### config.mk
export PLATFORM = ihp-sg13g2
export DESIGN_NAME = dbg_trace_wb
export DESIGN_NICKNAME = d
export VERILOG_FILES = /design/src/rtl/dbg_trace_pkg.sv /design/src/rtl/dbg_trace_fifo.sv /design/src/rtl/dbg_trace_wb.sv
export SDC_FILE = /design/constraint.sdc
export NUM_CORES = 2
export LEC_CHECK = 0
export BUFFER_PORTS_ARGS = -buffer_cell sg13g2_buf_2
export CORE_ASPECT_RATIO = 0.5
export CORE_MARGIN = 30
export CORE_UTILIZATION = 35
export CTS_CLUSTER_DIAMETER = 100
export DETAILED_ROUTE_END_ITERATION = 12
export PLACE_DENSITY = 0.52
export SLEW_MARGIN = 40
export SYNTH_ARGS = -nofsm -noshare
export SYNTH_HDL_FRONTEND = slang
export SYNTH_SLANG_ARGS = --single-unit
### constraint.sdc
create_clock -name wb_clk_i -period 2.55 [get_ports wb_clk_i]
set_input_delay 0.255 -clock wb_clk_i [delete_from_list [all_inputs] [get_ports wb_clk_i]]
set_output_delay 0.255 -clock wb_clk_i [all_outputs]
set_load 0.01 [all_outputs]
### src/rtl/dbg_trace_pkg.sv
// Shared register map, bit positions and trigger states for the dbg_trace Wishbone debug block.
// The optional timestamp feature is enabled by defining DBG_TRACE_TIMESTAMP_EN.
package dbg_trace_pkg;

  localparam logic [2:0] REG_CTRL     = 3'd0;
  localparam logic [2:0] REG_STATUS   = 3'd1;
  localparam logic [2:0] REG_DATA     = 3'd2;
  localparam logic [2:0] REG_DBG      = 3'd3;
  localparam logic [2:0] REG_POSTTRIG = 3'd4;
  localparam logic [2:0] REG_TSTAMP   = 3'd5;

  localparam int CTRL_EN   = 0;
  localparam int CTRL_MODE = 1;
  localparam int CTRL_ARM  = 2;
  localparam int CTRL_CLR  = 3;

  localparam int STAT_EMPTY   = 0;
  localparam int STAT_FULL    = 1;
  localparam int STAT_TRIG    = 2;
  localparam int STAT_OVF     = 3;
  localparam int STAT_DONE    = 4;
  localparam int STAT_CNT_LSB = 16;

  localparam int TS_W = 16;

  typedef enum logic [1:0] {
    TRIG_IDLE,
    TRIG_ARMED,
    TRIG_POST,
    TRIG_DONE
  } trig_state_e;

  // Count needs one extra bit so that a full FIFO (count == DEPTH) is representable.
  function automatic int cnt_width(input int depth);
    return $clog2(depth) + 1;
  endfunction

endpackage

### src/rtl/dbg_trace_fifo.sv
// Trace storage: circular buffer with head/tail/count, wrap-mode discard of the oldest
// entry and simultaneous push/pop. Callers pre-qualify push (enable, done, clear).
module dbg_trace_fifo #(
  parameter int WIDTH = 32,
  parameter int DEPTH = 64,
  parameter int CW    = 7
) (
  input  logic             clk,
  input  logic             rst_n,
  input  logic             clr,
  input  logic             push,
  input  logic             pop,
  input  logic             wrap,
  input  logic [WIDTH-1:0] wdata,
  output logic [WIDTH-1:0] rdata,
  output logic [CW-1:0]    count,
  output logic             empty,
  output logic             full,
  output logic             ovf
);

  localparam int AW = $clog2(DEPTH);

  logic [WIDTH-1:0] mem [DEPTH];
  logic [AW-1:0]    head;
  logic [AW-1:0]    tail;
  logic             do_pop;
  logic             do_write;
  logic             discard;

  assign full  = (count == CW'(DEPTH));
  assign empty = (count == '0);
  assign rdata = mem[head];

  // A pop in the same cycle frees a slot, so a full FIFO then neither drops nor discards.
  always_comb begin
    do_pop   = pop & ~empty;
    do_write = push & (~full | do_pop | wrap);
    discard  = push & full & ~do_pop & wrap;
    ovf      = push & full & ~do_pop;
  end

  always_ff @(posedge clk) begin
    if (!rst_n || clr) begin
      head  <= '0;
      tail  <= '0;
      count <= '0;
    end else begin
      if (do_write) tail <= tail + AW'(1);
      if (do_pop || discard) head <= head + AW'(1);
      if (do_write && !discard && !do_pop) count <= count + CW'(1);
      else if (do_pop && !do_write) count <= count - CW'(1);
    end
  end

  always_ff @(posedge clk) begin
    if (do_write) mem[tail] <= wdata;
  end

endmodule

### src/rtl/dbg_trace_wb.sv
// Wishbone-slave debug controller: control word register, trace buffer and trigger FSM.
// Define DBG_TRACE_TIMESTAMP_EN to store a 16-bit cycle timestamp with every trace entry.
module dbg_trace_wb
  import dbg_trace_pkg::*;
#(
  parameter int          DW       = 32,
  parameter int          DEPTH    = 64,
  parameter logic [31:0] BASE_ADR = 32'h3000_0000,
  parameter logic [31:0] DBG_RST  = 32'h0
) (
  input  logic          wb_clk_i,
  input  logic          wb_rstn_i,
  input  logic          wbs_stb_i,
  input  logic          wbs_cyc_i,
  input  logic          wbs_we_i,
  input  logic [3:0]    wbs_sel_i,
  input  logic [31:0]   wbs_adr_i,
  input  logic [31:0]   wbs_dat_i,
  output logic          wbs_ack_o,
  output logic [31:0]   wbs_dat_o,
  input  logic          trc_valid_i,
  input  logic [DW-1:0] trc_data_i,
  input  logic          trig_i,
  output logic [31:0]   dbg_ctrl_o,
  output logic          irq_o
);

  localparam int CW = cnt_width(DEPTH);
`ifdef DBG_TRACE_TIMESTAMP_EN
  localparam int FW = DW + TS_W;
`else
  localparam int FW = DW;
`endif

  logic          hit, access, wr_en, rd_en;
  logic [2:0]    reg_sel;
  logic          wr_ctrl, wr_dbg, wr_post, rd_data, clr, en_rise;
  logic          ctrl_en, ctrl_mode, ctrl_arm;
  logic [31:0]   dbg_q;
  logic [8:0]    posttrig_q, post_cnt, post_n;
  logic          triggered, trig_n, ovf_q, done, push_req;
  trig_state_e   state, state_n;
  logic [FW-1:0] fifo_wdata, fifo_rdata;
  logic [CW-1:0] fifo_count;
  logic          fifo_empty, fifo_full, fifo_ovf;
  logic [31:0]   rdata;
  logic [15:0]   ts_q;
  logic          unused_adr;

  assign unused_adr = ^{wbs_adr_i[7:5], wbs_adr_i[1:0]};

  // A hit is accepted only while ack is low, giving one ack per transfer.
  assign hit     = wbs_cyc_i & wbs_stb_i & (wbs_adr_i[31:8] == BASE_ADR[31:8]);
  assign access  = hit & ~wbs_ack_o;
  assign wr_en   = access & wbs_we_i;
  assign rd_en   = access & ~wbs_we_i;
  assign reg_sel = wbs_adr_i[4:2];
  assign wr_ctrl = wr_en & (reg_sel == REG_CTRL);
  assign wr_dbg  = wr_en & (reg_sel == REG_DBG);
  assign wr_post = wr_en & (reg_sel == REG_POSTTRIG);
  assign rd_data = rd_en & (reg_sel == REG_DATA);
  assign clr     = wr_ctrl & wbs_dat_i[CTRL_CLR];
  assign en_rise = wr_ctrl & wbs_dat_i[CTRL_EN] & ~ctrl_en;

  assign done     = (state == TRIG_DONE);
  assign irq_o    = done;
  assign push_req = trc_valid_i & ctrl_en & ~done & ~clr;

`ifdef DBG_TRACE_TIMESTAMP_EN
  logic [TS_W-1:0] ts_cnt;

  always_ff @(posedge wb_clk_i) begin
    if (!wb_rstn_i) begin
      ts_cnt <= '0;
      ts_q   <= '0;
    end else begin
      ts_cnt <= ts_cnt + TS_W'(1);
      if (rd_data && !fifo_empty) ts_q <= fifo_rdata[FW-1 -: TS_W];
    end
  end

  assign fifo_wdata = {ts_cnt, trc_data_i};
`else
  assign ts_q       = '0;
  assign fifo_wdata = trc_data_i;
`endif

  dbg_trace_fifo #(
    .WIDTH (FW),
    .DEPTH (DEPTH),
    .CW    (CW)
  ) u_fifo (
    .clk   (wb_clk_i),
    .rst_n (wb_rstn_i),
    .clr   (clr),
    .push  (push_req),
    .pop   (rd_data),
    .wrap  (ctrl_mode),
    .wdata (fifo_wdata),
    .rdata (fifo_rdata),
    .count (fifo_count),
    .empty (fifo_empty),
    .full  (fifo_full),
    .ovf   (fifo_ovf)
  );

  always_comb begin
    rdata = '0;
    case (reg_sel)
      REG_CTRL: begin
        rdata[CTRL_EN]   = ctrl_en;
        rdata[CTRL_MODE] = ctrl_mode;
        rdata[CTRL_ARM]  = ctrl_arm;
      end
      REG_STATUS: begin
        rdata[STAT_EMPTY]           = fifo_empty;
        rdata[STAT_FULL]            = fifo_full;
        rdata[STAT_TRIG]            = triggered;
        rdata[STAT_OVF]             = ovf_q;
        rdata[STAT_DONE]            = done;
        rdata[STAT_CNT_LSB +: 9]    = 9'(fifo_count);
      end
      REG_DATA:     if (!fifo_empty) rdata = 32'(fifo_rdata[DW-1:0]);
      REG_DBG:      rdata = dbg_q;
      REG_POSTTRIG: rdata[8:0] = posttrig_q;
      REG_TSTAMP:   rdata[15:0] = ts_q;
      default:      rdata = '0;
    endcase
  end

  // dbg_ctrl_o trails the DBG register by one cycle so the core sees a clean registered copy.
  always_ff @(posedge wb_clk_i) begin
    if (!wb_rstn_i) begin
      wbs_ack_o  <= 1'b0;
      wbs_dat_o  <= '0;
      ctrl_en    <= 1'b0;
      ctrl_mode  <= 1'b0;
      ctrl_arm   <= 1'b0;
      posttrig_q <= '0;
      dbg_q      <= DBG_RST;
      dbg_ctrl_o <= DBG_RST;
      ovf_q      <= 1'b0;
    end else begin
      wbs_ack_o  <= access;
      wbs_dat_o  <= rd_en ? rdata : '0;
      dbg_ctrl_o <= dbg_q;
      if (wr_ctrl) begin
        ctrl_en   <= wbs_dat_i[CTRL_EN];
        ctrl_mode <= wbs_dat_i[CTRL_MODE];
        ctrl_arm  <= wbs_dat_i[CTRL_ARM];
      end
      if (wr_post) posttrig_q <= wbs_dat_i[8:0];
      if (wr_dbg) begin
        for (int i = 0; i < 4; i++) begin
          if (wbs_sel_i[i]) dbg_q[8*i +: 8] <= wbs_dat_i[8*i +: 8];
        end
      end
      if (clr) ovf_q <= 1'b0;
      else if (fifo_ovf) ovf_q <= 1'b1;
    end
  end

  always_ff @(posedge wb_clk_i) begin
    if (!wb_rstn_i) begin
      state     <= TRIG_IDLE;
      post_cnt  <= '0;
      triggered <= 1'b0;
    end else begin
      state     <= state_n;
      post_cnt  <= post_n;
      triggered <= trig_n;
    end
  end

  // The trigger-cycle sample is pushed before the post counter starts counting later pushes.
  always_comb begin
    state_n = state;
    post_n  = post_cnt;
    trig_n  = triggered;
    if (clr) begin
      state_n = TRIG_IDLE;
      post_n  = '0;
      trig_n  = 1'b0;
    end else begin
      case (state)
        TRIG_IDLE, TRIG_ARMED: begin
          if (ctrl_arm && ctrl_en && !triggered) begin
            state_n = TRIG_ARMED;
            if (trig_i) begin
              trig_n  = 1'b1;
              post_n  = posttrig_q;
              state_n = (posttrig_q == '0) ? TRIG_DONE : TRIG_POST;
            end
          end else begin
            state_n = TRIG_IDLE;
            if (ctrl_en && !ctrl_arm && !ctrl_mode && fifo_full) state_n = TRIG_DONE;
          end
        end
        TRIG_POST: begin
          if (push_req) begin
            post_n = post_cnt - 9'd1;
            if (post_cnt == 9'd1) state_n = TRIG_DONE;
          end
        end
        TRIG_DONE: if (en_rise) state_n = TRIG_IDLE;
        default:   state_n = TRIG_IDLE;
      endcase
    end
  end

endmodule

==> run_results.csv <==
group,metric,value,unit
worst_hold_path,whs_path_depth,2,
setup_path,required,2880,ps
clock_network,h-tree-depth,6,
grt,grt_pass1_vias,65300,
setup_path,reg2regPathDepth,10,
sta,fmax,401,MHz
finish,final_nets,9760,
finish,area_growth,18.9,%
route,wirelength,443000,microns
floorplan,ios,173,
route,wl_per_cell,45.7,microns
synthesis,synthSimpleGateAreaFrac,0.0241,
synthesis,ys_seq_elements,2195,
run_status,status,"completed",
placement,place_ws,-191,ps
finish,drive_above_1_share,0.142,
floorplan,initial_utilization,0.352,
clock_network,cts_root_buf,"buf_16",
synthesis,yosysTopAreaCell,"dfrbpq_1",
floorplan,taps,0,
grt,use_metal4,0.000513,
grt,grt.overflow.total,0,
synthesis,synth_xor_area_frac,0.000613,
synthesis,synthFlopType,"dfrbpq_1",
sta,min_period_over_period,0.979,
synthesis,synth.area.mux_share,0.328,
placement,post-dp-hpwl,337000,microns
setup_path,arrival,2820,ps
job,maxCapViolations,0,
route,drt_iter0_drc,2324,
synthesis,yosysMostFrequentCell,"dfrbpq_1",
grt,grt_max_degree,9,
synthesis,synth.cell_area,189000,sq um
synthesis,syn_area_per_cell,29.0,sq um
clock_network,cts_buffer_depth,4,
setup_path,path_max_fanout,8,
synthesis,synthTopCellsByArea,"dfrbpq_1, mux2_1, mux4_1",
synthesis,synth_top_cell_area_share,0.568,
sta,worstMarginPinSlew,927,ps
placement,gp_congestion,0.504,
grt,antenna_found_initial,12,
synthesis,ys_warn_count,1,
floorplan,fp.dieH,580,microns
clock_network,path_clk_slew,20,ps
finish,fin_util,0.418,
setup_path,end_kind,"flop",
floorplan,rows,137,
setup_path,path_class,"in2reg",
floorplan,dieWidth,1100,microns
sta,finalWorstSetupSlack,54.1,ps
clock_network,clock_latency,450,ps
placement,io_buffers,167,
synthesis,netlist_top_cells_count,"dfrbpq_1, mux2_1, mux4_1",
placement,placed_area,205000,sq um
sta,finalSetupViolations,0,
clock_network,cts.sinks,2195,
grt,grt_pass1_wl,611000,microns
synthesis,synth_cell_types,42,
grt,grtUsagemetal3,0.168,
route,ant_nets,0,
floorplan,die_area,638000,sq um
synthesis,synth-compound-area-share,0.0131,
route,route.detailed.drc,0,
pwr,p_leak,21200,nW
floorplan,core-area,538000,sq um
clock_network,tritoncts.num_buffers,348,
worst_hold_path,hp-class,"in2reg",
synthesis,syn_inst,6529,
sta,slew_headroom,0.630,
route,num_vias,58200,
clock_network,cts_tree,"built",
pwr,power_density,361,nW/um^2
sta,drv_fanout,0,
grt,globalRoutemetal2Util,0.176,
sta,fin_skew,16.3,ps
sta,post-route-min-period,2500,ps
pwr,ir_drop,0.0108,V
grt,grtUsageTotal,0.0866,
setup_path,worst_setup_path_start_kind,"input port",
grt,grt_busiest_layer,"Metal2",
sta,final_hold_viol_count,0,
sta,drv_slew,0,
finish,design_area,225000,sq um
route,firstDrtPassIters,4,
route,vias_per_cell,6.00,
synthesis,synth_comb_area_leader,"multiplexers",
pwr,total_power,81.3,mW
synthesis,ys_seq_area_frac,0.568,
[kinds of logic (layout without fill, tap and decap cells)]
group,after synthesis,after routing
other,1,2196
AND/OR/NAND/NOR,511,511
buffers and inverters,838,1813
multiplexers,2731,2731
flip-flops,2195,2195
XOR/XNOR,8,8
AO/OA/AOI/OAI,245,245
[per-stage QoR]
stage | hold slack, ps | std cells | setup TNS [ps]
global route | 40.4 | 9698 | -7.16
floorplan | 263 | 8723 | 0
detailed placement | 279 | 9190 | -10690
CTS | 2.52 | 9695 | 0
finish | 236 | 9699 | 0
global placement | 277 | 9190 | -11760
[timing repair]
action | 4_1_cts | 5_1_grt
pin swaps | 1 | 5
setup buffers | 0 | 3
hold buffers | 110 | 0
gates cloned | 0 | 0
resized for setup | 2 | 16
hold endpoints to repair | 199 | 0
endpoints found under the setup margin | 6 | 183
[where the power goes]
group / internal [mW] / switching, mW / total [mW]
clock network: 22.4 / 11.3 / 33.7
registers: 46.6 / 0.00000000281 / 46.6
logic: 0.180 / 0.806 / 0.988
total: 69.2 / 12.1 / 81.3
[final cells by class]
cell class	count	area, sq um
clock buffers	393	17800
fillers	30500	313000
repair buffers	1394	14400
multi-input cells	3495	69300
flip-flops and latches	2195	108000
diodes	1	5.44
inverters	24	140
clock inverters	2	16.3
tie cells	2195	15900
[worst paths after layout]
check	from	slack [ps]	end
setup reg to reg	flop	110	wbs_dat_o[0]$_SDFF_PN0_
hold reg to reg	dbg_q[13]$_SDFFE_PN0P_	280	dbg_ctrl_o[13]$_SDFF_PN0_
hold / removal	trc_data_i[30]	240	u_fifo.mem[53][30]$_DFFE_PP_
setup / recovery	wbs_adr_i[3]	50	u_fifo.mem[45][19]$_DFFE_PP_
[critical path: stages]
cell and delay (ps):
dlygate4sd3_1 380, buf_2 100, buf_1 150, nand4_1 170, nor2_2 210, a21o_1 280
nand4_1 140, buf_1 200, nor2_1 300, buf_8 200, buf_1 220, mux2_1 210
[cell usage in the layout, fill, tap and decap left out, types with 14 or more instances in the layout]
cell and instances:
nor2_1 67, nor2b_1 34, tiehi 2195, a22oi_1 49
mux4_1 604, a221oi_1 22, buf_1 616, buf_16 395
a21oi_1 85, buf_2 435, nand4_1 14, nand2_1 124
dfrbpq_1 2195, dlygate4sd3_1 110, buf_4 146, nand3_1 72
nand2b_1 44, buf_8 85, mux2_2 280, mux2_1 1847
nor3_1 23, and2_1 74, o21ai_1 71, inv_1 22
[flip-flops by register name, summed over array words and instances, names as in the netlist, 2 cells and up, named ones only]
register and cells:
posttrig_q 9, dbg_ctrl_o 32, dbg_q 32, post_cnt 9, u_fifo.head 6, u_fifo.mem 2048
wbs_dat_o 32, u_fifo.tail 6, u_fifo.count 7, state 2
[routing by layer]
metal	vias to the layer above	routed length, microns
Metal5	-	2070
Metal4	33	2710
Metal3	406	234000
Metal2	27300	204000
Metal1	30500	-
No activity file was read; power rests on OpenSTA's default activity.
